===== src/rtl/app_irq_ctrl_if.sv =====
// OPB slave-side bus bundle for app_irq_ctrl. Big-endian bit numbering: bit 0 is the MSB.
// Master drives the request fields. Slave returns data and a single-cycle acknowledge.
interface app_irq_ctrl_if;
    logic [0:31] OPB_ABus;
    logic [0:3]  OPB_BE;
    logic [0:31] OPB_DBus;
    logic        OPB_RNW;
    logic        OPB_select;
    logic        OPB_seqAddr;
    logic [0:31] Sl_DBus;
    logic        Sl_xferAck;
    logic        Sl_errAck;
    logic        Sl_retry;
    logic        Sl_toutSup;

    modport slave (
        input  OPB_ABus, OPB_BE, OPB_DBus, OPB_RNW, OPB_select, OPB_seqAddr,
        output Sl_DBus, Sl_xferAck, Sl_errAck, Sl_retry, Sl_toutSup
    );

    modport master (
        output OPB_ABus, OPB_BE, OPB_DBus, OPB_RNW, OPB_select, OPB_seqAddr,
        input  Sl_DBus, Sl_xferAck, Sl_errAck, Sl_retry, Sl_toutSup
    );
endinterface


===== src/rtl/app_irq_ctrl.sv =====
// Sticky 16-source interrupt status with enable and edge/level mode, plus an OPB register slave.
// Ack arrives one cycle after select and writes land at the end of the ack cycle; there is no backpressure.
module app_irq_ctrl #(
    parameter logic [31:0] C_BASEADDR   = 32'h0001_0000,
    parameter logic [31:0] C_HIGHADDR   = 32'h0001_00FF,
    parameter int          C_OPB_AWIDTH = 32,
    parameter int          C_OPB_DWIDTH = 32
) (
    input  logic                 OPB_Clk,
    input  logic                 OPB_Rst,
    app_irq_ctrl_if.slave        opb,
    input  logic [15:0]          user_evt,
    output logic [15:0]          app_irq
);
    typedef enum logic {S_IDLE, S_ACK} state_e;

    localparam logic [2:0] W_STATUS = 3'd0, W_ENABLE = 3'd1, W_PENDING = 3'd2,
                           W_FORCE  = 3'd3, W_MODE   = 3'd4, W_EVCNT   = 3'd5;
    localparam logic WIDTH_OK = (C_OPB_AWIDTH == 32) && (C_OPB_DWIDTH == 32);

    state_e      state_q, state_d;
    logic [2:0]  widx_q, widx_d;
    logic        rnw_q, rnw_d;
    logic [15:0] wdat_q, wdat_d;
    logic [15:0] wmask_q, wmask_d;
    logic [31:0] rdat_q, rdat_d;
    logic [15:0] status_q, status_d;
    logic [15:0] enable_q, enable_d;
    logic [15:0] mode_q, mode_d;
    logic [15:0] evt_q, evt_d;
    logic [15:0] app_irq_q, app_irq_d;
    logic [31:0] evcnt_q, evcnt_d;
    logic        first_q, first_d;

    logic [31:0] addr;
    logic        hit;
    logic [31:0] rd_mux;
    logic        wr_vld;
    logic [15:0] wbits, force_bits, clr_bits, rise, set_bits;
    logic        unused_ok;

    assign addr = opb.OPB_ABus;
    assign hit  = opb.OPB_select && (addr >= C_BASEADDR) && (addr <= C_HIGHADDR);

    always_comb begin
        rd_mux = '0;
        case (opb.OPB_ABus[27:29])
            W_STATUS:  rd_mux[15:0] = status_q;
            W_ENABLE:  rd_mux[15:0] = enable_q;
            W_PENDING: rd_mux[15:0] = status_q & enable_q;
            W_MODE:    rd_mux[15:0] = mode_q;
            W_EVCNT:   rd_mux       = evcnt_q;
            default:   rd_mux       = '0;
        endcase
    end

    // Request fields are captured on the hit so the write can be applied in the ack cycle.
    always_comb begin
        state_d = state_q;
        widx_d  = widx_q;
        rnw_d   = rnw_q;
        wdat_d  = wdat_q;
        wmask_d = wmask_q;
        rdat_d  = '0;
        case (state_q)
            S_IDLE: begin
                if (hit) begin
                    state_d = S_ACK;
                    widx_d  = opb.OPB_ABus[27:29];
                    rnw_d   = opb.OPB_RNW;
                    wdat_d  = opb.OPB_DBus[16:31];
                    wmask_d = {{8{opb.OPB_BE[2]}}, {8{opb.OPB_BE[3]}}};
                    if (opb.OPB_RNW) begin
                        rdat_d = rd_mux;
                    end
                end
            end
            S_ACK:   state_d = S_IDLE;
            default: state_d = S_IDLE;
        endcase
    end

    always_comb begin
        wr_vld     = (state_q == S_ACK) && !rnw_q;
        wbits      = wdat_q & wmask_q;
        force_bits = (wr_vld && widx_q == W_FORCE)  ? wbits : '0;
        clr_bits   = (wr_vld && widx_q == W_STATUS) ? wbits : '0;
        enable_d   = (wr_vld && widx_q == W_ENABLE) ? ((enable_q & ~wmask_q) | wbits) : enable_q;
        mode_d     = (wr_vld && widx_q == W_MODE)   ? ((mode_q & ~wmask_q) | wbits)   : mode_q;

        // The first cycle out of reset has a stale evt_q, so no edge is reported then.
        rise       = user_evt & ~evt_q & ~{16{first_q}};
        set_bits   = (mode_q & user_evt) | (~mode_q & rise) | force_bits;
        status_d   = set_bits | (status_q & ~clr_bits);

        evcnt_d = evcnt_q;
        if (wr_vld && widx_q == W_EVCNT) begin
            evcnt_d = '0;
        end else if (|(set_bits & ~status_q) && (evcnt_q != 32'hFFFF_FFFF)) begin
            evcnt_d = evcnt_q + 32'd1;
        end

        app_irq_d = status_q & enable_q;
        evt_d     = user_evt;
        first_d   = 1'b0;
    end

    always_ff @(posedge OPB_Clk) begin
        if (OPB_Rst) begin
            state_q   <= S_IDLE;
            widx_q    <= '0;
            rnw_q     <= 1'b0;
            wdat_q    <= '0;
            wmask_q   <= '0;
            rdat_q    <= '0;
            status_q  <= '0;
            enable_q  <= '0;
            mode_q    <= '0;
            evt_q     <= '0;
            app_irq_q <= '0;
            evcnt_q   <= '0;
            first_q   <= 1'b1;
        end else begin
            state_q   <= state_d;
            widx_q    <= widx_d;
            rnw_q     <= rnw_d;
            wdat_q    <= wdat_d;
            wmask_q   <= wmask_d;
            rdat_q    <= rdat_d;
            status_q  <= status_d;
            enable_q  <= enable_d;
            mode_q    <= mode_d;
            evt_q     <= evt_d;
            app_irq_q <= app_irq_d;
            evcnt_q   <= evcnt_d;
            first_q   <= first_d;
        end
    end

    assign opb.Sl_DBus    = rdat_q;
    assign opb.Sl_xferAck = (state_q == S_ACK);
    assign opb.Sl_errAck  = 1'b0;
    assign opb.Sl_retry   = 1'b0;
    assign opb.Sl_toutSup = 1'b0;
    assign app_irq        = app_irq_q;

    assign unused_ok = ^{opb.OPB_seqAddr, opb.OPB_BE[0:1], opb.OPB_DBus[0:15], WIDTH_OK};
endmodule


===== src/flat_wrapper.sv =====
// flat-port wrapper written by rule: the top's interface ports become plain ports
module app_irq_ctrl_flat 
#(
    parameter logic [31:0] C_BASEADDR   = 32'h0001_0000,
    parameter logic [31:0] C_HIGHADDR   = 32'h0001_00FF,
    parameter int          C_OPB_AWIDTH = 32,
    parameter int          C_OPB_DWIDTH = 32
)
  (OPB_Clk, OPB_Rst, user_evt, app_irq, opb_OPB_ABus, opb_OPB_BE, opb_OPB_DBus, opb_OPB_RNW, opb_OPB_select, opb_OPB_seqAddr, opb_Sl_DBus, opb_Sl_xferAck, opb_Sl_errAck, opb_Sl_retry, opb_Sl_toutSup);
  app_irq_ctrl_if opb_i ();
  input  logic OPB_Clk;
  input  logic OPB_Rst;
  input  logic [15:0] user_evt;
  output logic [15:0] app_irq;
  input wire logic [$bits(opb_i.OPB_ABus)-1:0] opb_OPB_ABus;
  input wire logic [$bits(opb_i.OPB_BE)-1:0] opb_OPB_BE;
  input wire logic [$bits(opb_i.OPB_DBus)-1:0] opb_OPB_DBus;
  input wire logic [$bits(opb_i.OPB_RNW)-1:0] opb_OPB_RNW;
  input wire logic [$bits(opb_i.OPB_select)-1:0] opb_OPB_select;
  input wire logic [$bits(opb_i.OPB_seqAddr)-1:0] opb_OPB_seqAddr;
  output wire logic [$bits(opb_i.Sl_DBus)-1:0] opb_Sl_DBus;
  output wire logic [$bits(opb_i.Sl_xferAck)-1:0] opb_Sl_xferAck;
  output wire logic [$bits(opb_i.Sl_errAck)-1:0] opb_Sl_errAck;
  output wire logic [$bits(opb_i.Sl_retry)-1:0] opb_Sl_retry;
  output wire logic [$bits(opb_i.Sl_toutSup)-1:0] opb_Sl_toutSup;
  assign opb_i.OPB_ABus = opb_OPB_ABus;
  assign opb_i.OPB_BE = opb_OPB_BE;
  assign opb_i.OPB_DBus = opb_OPB_DBus;
  assign opb_i.OPB_RNW = opb_OPB_RNW;
  assign opb_i.OPB_select = opb_OPB_select;
  assign opb_i.OPB_seqAddr = opb_OPB_seqAddr;
  assign opb_Sl_DBus = opb_i.Sl_DBus;
  assign opb_Sl_xferAck = opb_i.Sl_xferAck;
  assign opb_Sl_errAck = opb_i.Sl_errAck;
  assign opb_Sl_retry = opb_i.Sl_retry;
  assign opb_Sl_toutSup = opb_i.Sl_toutSup;
  app_irq_ctrl #(.C_BASEADDR(C_BASEADDR), .C_HIGHADDR(C_HIGHADDR), .C_OPB_AWIDTH(C_OPB_AWIDTH), .C_OPB_DWIDTH(C_OPB_DWIDTH)) u_core (.OPB_Clk(OPB_Clk), .OPB_Rst(OPB_Rst), .opb(opb_i), .user_evt(user_evt), .app_irq(app_irq));
endmodule

===== config.mk =====
export PLATFORM = ihp-sg13g2
export DESIGN_NAME = app_irq_ctrl_flat
export DESIGN_NICKNAME = d
export VERILOG_FILES = /design/src/rtl/app_irq_ctrl_if.sv /design/src/rtl/app_irq_ctrl.sv /design/src/flat_wrapper.sv
export SDC_FILE = /design/constraint.sdc
export NUM_CORES = 1
export LEC_CHECK = 0
export BUFFER_PORTS_ARGS = -buffer_cell sg13g2_buf_2
export CORE_UTILIZATION = 25
export DETAILED_ROUTE_END_ITERATION = 10
export PLACE_DENSITY = 0.44
export SETUP_SLACK_MARGIN = 0.02
export SYNTH_ARGS = -nofsm -noshare
export SYNTH_HDL_FRONTEND = slang
export SYNTH_SLANG_ARGS = --single-unit

===== constraint.sdc =====
create_clock -name OPB_Clk -period 1.6 [get_ports OPB_Clk]
set_clock_uncertainty 0.1 [all_clocks]
set_input_delay 0.16 -clock OPB_Clk [delete_from_list [all_inputs] [get_ports OPB_Clk]]
set_output_delay 0.16 -clock OPB_Clk [all_outputs]
set_load 0.01 [all_outputs]

==> results.md, run 1 <==
- Max-cap violations: 0
- Cts bufs inserted: 49
- Critical Path Sink Type: flip-flop
- Core area: about 59,000 µm²
- Gate Count Post-Synth: about 900
- Initial antenna violation count: 0
- Post-Syn Area: ~15,000 µm²
- Hold Crit Depth: 4
- Congestion Overflow GR: 0
- Final Hold Fails: 0
- Vias per Instance: about 5.3
- Rows: 64
- RSZ-0062 raised after global routing: true
- Worst Setup Slack, final: -0.112 ns
- Critical-path cell list: buf_8 > nor2_2 > o21ai_1 > nand4_1 > nor4_2 > buf_2 > a221oi_1 > buf_2 > buf_8 > a21o_1 > a21oi_1
- Fmax: ~600 MHz
- Vias in the first global route: 7,932
- Chip height: roughly 280 µm
- Final setup viols: 30
- Ys flop type: dfrbpq_1
- # placed instances: approximately 1,300
- Routed WL: 36,900 µm
- 1st-iter DRT viols: about 340
- Leading area contributor after synthesis: dfrbpq_1
- Clock latency on the worst-skew pair: around 0.38 ns
- Setup_tns: -1.77 ns
- Static leakage: roughly 2.5 µW
- Type of the worst min-delay path: in -> reg
- # DRC: 0
- Wirelength per Cell: 25.8 µm
- Min Tclk post-route: roughly 1.7 ns
- Slew Viols, Final: 0
- Clk slew on worst S/H paths: ~0.03 ns
- Final Cycle Share: 107%
- Global Route Usage Sum: approximately 6.2%
- Gpl congestion: about 0.55
- Slew headroom: 83.3%
- Crit Path Class: reg -> reg
- CTS tree: done
- Finished layout cell area: 20,800 µm²
- Total clock sinks: approximately 170
- NumNets Final: ~1,500
- Delay-heaviest family, CP: compound AO/OA/AOI/OAI gates
- Data required, critical path: 1.75 ns
- Largest net degree at the start of global routing: 17
- Num tapcells: 0
- Top cells by area in the synthesized netlist: dfrbpq_1, a21oi_1, nand2_1
- R2R cell count: 11
- DIE WIDTH: roughly 280 µm
- Mean Syn Cell Area: 16.6 µm²
- IO Port Bufs: between 100 and 150
- Crit-path max FO: 8
- Failing checks: max-fanout violations, negative setup slack
- Worst Tran Pin Value: between 0.4 and 0.5 ns
- Fin Hold WS: ~0.047 ns
- CTS root buffer: buf_8
- FF+latch count, synth: between 150 and 200
- Synth cell types: 37
- Sequential cell area fraction in the yosys report: roughly 55%
- Area after DPL: approximately 18,000 µm²
- ANT cells: 0
- Buf/Inv on CP: 4
- First-pass GRT wire length: about 55,000 µm
- Max-fanout violation count: 1
- Layout Cells excl Fill: between 1,000 and 1,500
- Drt pass-1 iters: 4
- PwrDens: between 500 and 600 nW/µm²
- Synth top area share: a little over half
- Status: finished with violations
- Yosys warnings: 1
- Die footprint: 78,400 µm²
- VDD IR max: roughly 13 mV
- CP arrival: about 1.9 ns
- Largest stage delay, worst path: 0.21 ns
- Clk buf depth: 3
- Worst path depth: 11
- Hpwl dp: around 30,000 µm
- Critical path's slowest cell: dfrbpq_2
- Layout Area Growth over Synthesis: 39.0%
- IO Pins: 141
- Initial Utilization: between 20 and 30%
- Share of layout cells above drive strength 1: between 15 and 20%
- Post-route ant nets: 0
- Vias post-DR: between 7,000 and 8,000
- H-tree levels: 5
- Critical Path Source Type: flip-flop
-- cells in the mapped netlist, drive strengths merged (9+ instances only) --
cell    count
mux2       11
nor4       15
buf        59
or2        20
nand4      17
nor2b      49
and2       37
nand2     116
nand3      22
nor3       11
nor2       39
and3       18
a21o       11
nand2b      9
inv        49
a21oi     119
o21ai      70
dfrbpq    168
a22oi      37
-- what timing repair did --
action	CTS	global route
pin swaps	29	32
gates resized for setup	21	23
setup endpoints to repair	41	50
hold buffers	39	0
setup buffers	4	12
hold endpoints to repair	52	0
-- sequential cells by signal, indices dropped and copies added (netlist names), 2 cells and up --
register,cells
u_core.enable_q,16
u_core.status_q,16
u_core.evt_q,16
u_core.widx_q,3
u_core.wdat_q,16
u_core.app_irq,16
u_core.mode_q,16
u_core.evcnt_q,32
u_core.wmask_q,2
u_core.opb.Sl_DBus,32
-- cell type report --
| type | count | area, µm² |
|---|---|---|
| Fill cell | 3926 | 38300 |
| Clock buffer | 49 | 1500 |
| Clock inverter | 8 | 43.5 |
| Inverter | 49 | 267 |
| Multi-Input combinational cell | 626 | 6070 |
| Sequential cell | 168 | 8240 |
| Timing Repair Buffer | 359 | 3480 |
| Tie cell | 171 | 1240 |
-- per-stage QoR --
step                      util, %  setup slack [ns]  total power (µW)
final                        35.3            -0.112             10700
after global routing         35.3            -0.180             11100
after CTS                    34.8            -0.103             10800
after detailed placement     30.9            -0.202              6250
after global placement       30.9            -0.210              6240
after floorplan                 -            0.0231              6050
-- final timing paths --
kind / startpoint / to / slack, ns
worst max-delay path: u_core.first_q$_DFF_P_ / u_core.evcnt_q[17]$_SDFFE_PP0P_ / -0.11
worst min-delay path: opb_OPB_ABus[2] / u_core.widx_q[0]$_SDFFE_PP0P_ / 0.05
worst max register to register: u_core.first_q$_DFF_P_ / u_core.evcnt_q[17]$_SDFFE_PP0P_ / -0.11
worst min register to register: u_core.evcnt_q[31]$_SDFFE_PP0P_ / u_core.opb.Sl_DBus[0]$_SDFF_PP0_ / 0.19
-- per-layer routing --
layer | track usage (%) | vias to the layer above | wire, µm
Metal4 | 0.0440 | 0 | 691
Metal1 | - | 4101 | -
Metal5 | 0 | - | 0
Metal2 | 14.4 | 3364 | 18600
Metal3 | 10.9 | 102 | 17600
-- cell families (layout without fill, tap and decap cells) --
logic type / Yosys count / after routing / synth area share (%)
compound gates: 241 / 241 / 15.5
simple gates: 368 / 368 / 21.9
xor+xnor: 5 / 5 / 0.484
flops: 168 / 168 / 54.9
mux: 12 / 12 / 1.58
buf+inv: 108 / 465 / 5.49
other cells: 2 / 171 / 0.0968
-- where the power goes --
| part | switching, µW | total, µW | internal [µW] |
|---|---|---|---|
| Sequential | 22.2 | 5770 | 5750 |
| Clock | 1470 | 4450 | 2980 |
| Combinational | 273 | 517 | 244 |
| Total | 1760 | 10700 | 8980 |
-- tightest hold or removal path, stage by stage --
cell     delay (ns)
buf_2          0.08
buf_1          0.13
nand2_1        0.05
a21oi_1        0.05
-- layout by cell type (no fill, tap or decap), types with 39 or more instances in the layout --
cell           netlist  layout
nor2b_1             49      48
buf_1               46     166
o21ai_1             70      70
buf_8                4      48
nand2_1            115     113
dlygate4sd3_1        0      39
inv_1               49      57
buf_2                6     134
dfrbpq_1           168     165
tiehi                1     168
a21oi_1            116     105
Note: power is estimated with default switching activity, not from simulation.
==> inputs of run 2 (changes only) <==
--- a/config.mk
+++ b/config.mk
@@ -6,6 +6,7 @@
 export NUM_CORES = 1
 export LEC_CHECK = 0
 export BUFFER_PORTS_ARGS = -buffer_cell sg13g2_buf_2
+export CORE_MARGIN = 20
 export CORE_UTILIZATION = 25
 export DETAILED_ROUTE_END_ITERATION = 10
 export PLACE_DENSITY = 0.44
==> constraint.sdc (replaced) <==
create_clock -name OPB_Clk -period 1.5 [get_ports OPB_Clk]
set_clock_uncertainty 0.1 [all_clocks]
set_input_delay 0.15 -clock OPB_Clk [delete_from_list [all_inputs] [get_ports OPB_Clk]]
set_output_delay 0.15 -clock OPB_Clk [all_outputs]
set_load 0.01 [all_outputs]
==> run 2 against run 1 <==
Against the previous run: the run still ends with max-fanout violations, negative setup slack unresolved; clock power increased by 5.6%; core utilization grew 0.48 points; final cell count up 1.7%; wire length up 0.93%; power up 6.4%; critical path depth grew 1; via count fell by 0.17%; non-clock buffer count grew 25; global-route usage fell by 0.12 points; sequential share of layout area decreased by 0.53 points.
==> results.md, run 2 (synthesis results as in run 1) <==
- Worst Tran Pin Value: 0.361 ns (-0.0580 ns)
- Flop-to-flop setup slack: -0.21 ns (-0.10 ns)
- Data required, critical path: 1.65 ns (-0.10 ns)
- Worst Setup Slack, final: -0.214 ns (-0.102 ns)
- Vias per Instance: 5.19 (-1.9%)
- Chip height: 285 µm (+1.8%)
- Crit Path Class: reg -> reg
- Largest net degree at the start of global routing: 17 (unchanged)
- Share of layout cells above drive strength 1: 17.6% (+0.88 points)
- Area after DPL: 18,500 µm² (+1.2%)
- Layout Area Growth over Synthesis: 40.9%
- Post-route ant nets: 0 (unchanged)
- Cts bufs inserted: 49 (unchanged)
- Final setup viols: 32 (+6.7%)
- IO Port Bufs: 113 (unchanged)
- Vias in the first global route: 8,140 (+2.6%)
- Final Hold Fails: 0 (unchanged)
- Core area: 59,100 µm² (unchanged)
- Wirelength per Cell: 25.6 µm (-0.81%)
- Hpwl dp: 29,700 µm (+1.8%)
- Static leakage: 2.47 µW (-0.18%)
- 1st-iter DRT viols: 295 (-13%)
- R2R Path End: u_core.evcnt_q[13]$_SDFFE_PP0P_
- Congestion Overflow GR: 0 (unchanged)
- Dpl ws: -0.342 ns (-0.140 ns)
- Most frequent cells in the layout: buf_1, tiehi, dfrbpq_1, buf_2, nand2_1
- Fmax: 583 MHz (-0.11%)
- ANT cells: 0 (unchanged)
- Failing checks: max-fanout violations, negative setup slack
- Reg2reg start: u_core.first_q$_DFF_P_
- H-tree levels: 5 (unchanged)
- R2R cell count: 12 (+1)
- Setup_tns: -4.94 ns (-3.17 ns)
- DIE WIDTH: 285 µm (+1.8%)
- Slew headroom: 85.6% (+2.3 points)
- Initial antenna violation count: 0 (unchanged)
- CTS root buffer: buf_8
- Initial Utilization: 25.4% (unchanged)
- Crit-path max FO: 7 (-1)
- Critical Path Source Type: flip-flop
- IO Pins: 141 (unchanged)
- CTS tree: done
- Termination of the worst setup path: u_core.evcnt_q[13]$_SDFFE_PP0P_
- Commonest non-fill, non-tap cell in the layout: buf_1
- Reg area: 8240 µm² (unchanged)
- Drt pass-1 iters: 4 (unchanged)
- NumNets Final: 1,538 (+1.7%)
- Type of the worst min-delay path: in -> reg
- Gpl congestion: 0.549 (-0.94%)
- Total clock sinks: 168 (unchanged)
- Critical Path Sink Type: flip-flop
- Global Route Usage Sum: 6.12% (-0.12 points)
- Max-fanout violation count: 1 (unchanged)
- Slew Viols, Final: 0 (unchanged)
- VDD IR max: 10.6 mV (-17%)
- Clk buf depth: 3 (unchanged)
- Finished layout cell area: 21,100 µm² (+1.4%)
- Routed WL: 37,300 µm (+0.93%)
- Setup crit start: u_core.first_q$_DFF_P_
- # DRC: 0 (unchanged)
- Fin Hold WS: 0.0562 ns (+0.00955 ns)
- PwrDens: 541 nW/µm² (+4.9%)
- Vias post-DR: 7,554 (-0.17%)
- CP arrival: 1.86 ns (about the same)
- Status: finished with violations
- Die footprint: 81,200 µm² (+3.6%)
- Min Tclk post-route: 1.71 ns (+0.00184 ns)
- Area of the multi-input gates: 6100 µm² (+0.48%)
- Max-cap violations: 0 (unchanged)
- Final Cycle Share: 114% (+7.3 points)
- Number of fill cells: 3,875 (-1.3%)
- Clock latency on the worst-skew pair: 0.38 ns (about the same)
- Rows: 64 (unchanged)
- RSZ-0062 raised after global routing: true
- Clk slew on worst S/H paths: 0.03 ns (about the same)
- Num tapcells: 0 (unchanged)
- First-pass GRT wire length: 56,300 µm (+1.7%)
- Post-route core utilization: 35.7% (+0.48 points)
-- run 2: cell count changes in the layout (fill, tap and decap cells not counted), moves of 4 or more --
cell	delta
buf_2	+8
a21oi_1	-4
buf_1	+16
a21oi_2	+4
-- run 2: area by class of cell --
class	count	share of cell area, %
Tie cell	171	5.87
Clock buffer	49	7.12
Inverter	49	1.27
Timing Repair Buffer	384	17.7
Clock inverter	8	0.206
Sequential cell	168	39.0
Multi-Input combinational cell	626	28.9
-- run 2: where the power goes --
group / internal (µW) / switching (µW)
Sequential: 6140 / 21.4
Clock: 3180 / 1520
Combinational: 268 / 297
-- run 2: layer usage --
layer | global-route usage, % | wire length [µm]
Metal3 | 11.0 | 18400
Metal4 | 0 | 576
Metal5 | 0 | 0
Metal2 | 13.7 | 18300
-- run 2: per-stage QoR --
stage | total power (µW) | instances
final | 11400 | 1455
after global routing | 11800 | 1455
after CTS | 11500 | 1445
after detailed placement | 6670 | 1346
after global placement | 6670 | 1346
after floorplan | 6450 | 1073
-- run 2: worst min-delay path by stage --
| stage | start | to | slack (ns) | depth (start not counted) |
|---|---|---|---|---|
| final | opb_OPB_ABus[2] | u_core.widx_q[0]$_SDFFE_PP0P_ | 0.06 | 4 |
| after global routing | opb_OPB_ABus[2] | u_core.widx_q[0]$_SDFFE_PP0P_ | 0.05 | 4 |
| after CTS | opb_OPB_ABus[2] | u_core.widx_q[0]$_SDFFE_PP0P_ | 0.03 | 4 |
| after detailed placement | u_core.evcnt_q[31]$_SDFFE_PP0P_ | u_core.opb.Sl_DBus[0]$_SDFF_PP0_ | 0.18 | 1 |
| after global placement | u_core.evcnt_q[31]$_SDFFE_PP0P_ | u_core.opb.Sl_DBus[0]$_SDFF_PP0_ | 0.18 | 1 |
| after floorplan | OPB_Rst | u_core.first_q$_DFF_P_ | 0.08 | 0 |
-- run 2: critical path, cell delays in order (launching register included) --
cell	delay, ns
dfrbpq_2	0.20
buf_8	0.09
buf_8	0.07
nor2_2	0.03
o21ai_1	0.16
nand4_1	0.17
nor4_2	0.17
buf_4	0.14
a221oi_1	0.08
buf_2	0.12
buf_8	0.09
a21o_1	0.12
a21oi_2	0.06
-- run 2: timing repair --
action,CTS,global route
resized for setup,22,38
hold buffers,39,0
pin swaps,25,26
endpoints found under the setup margin,71,106
hold endpoints to repair,53,0
setup buffers,3,10
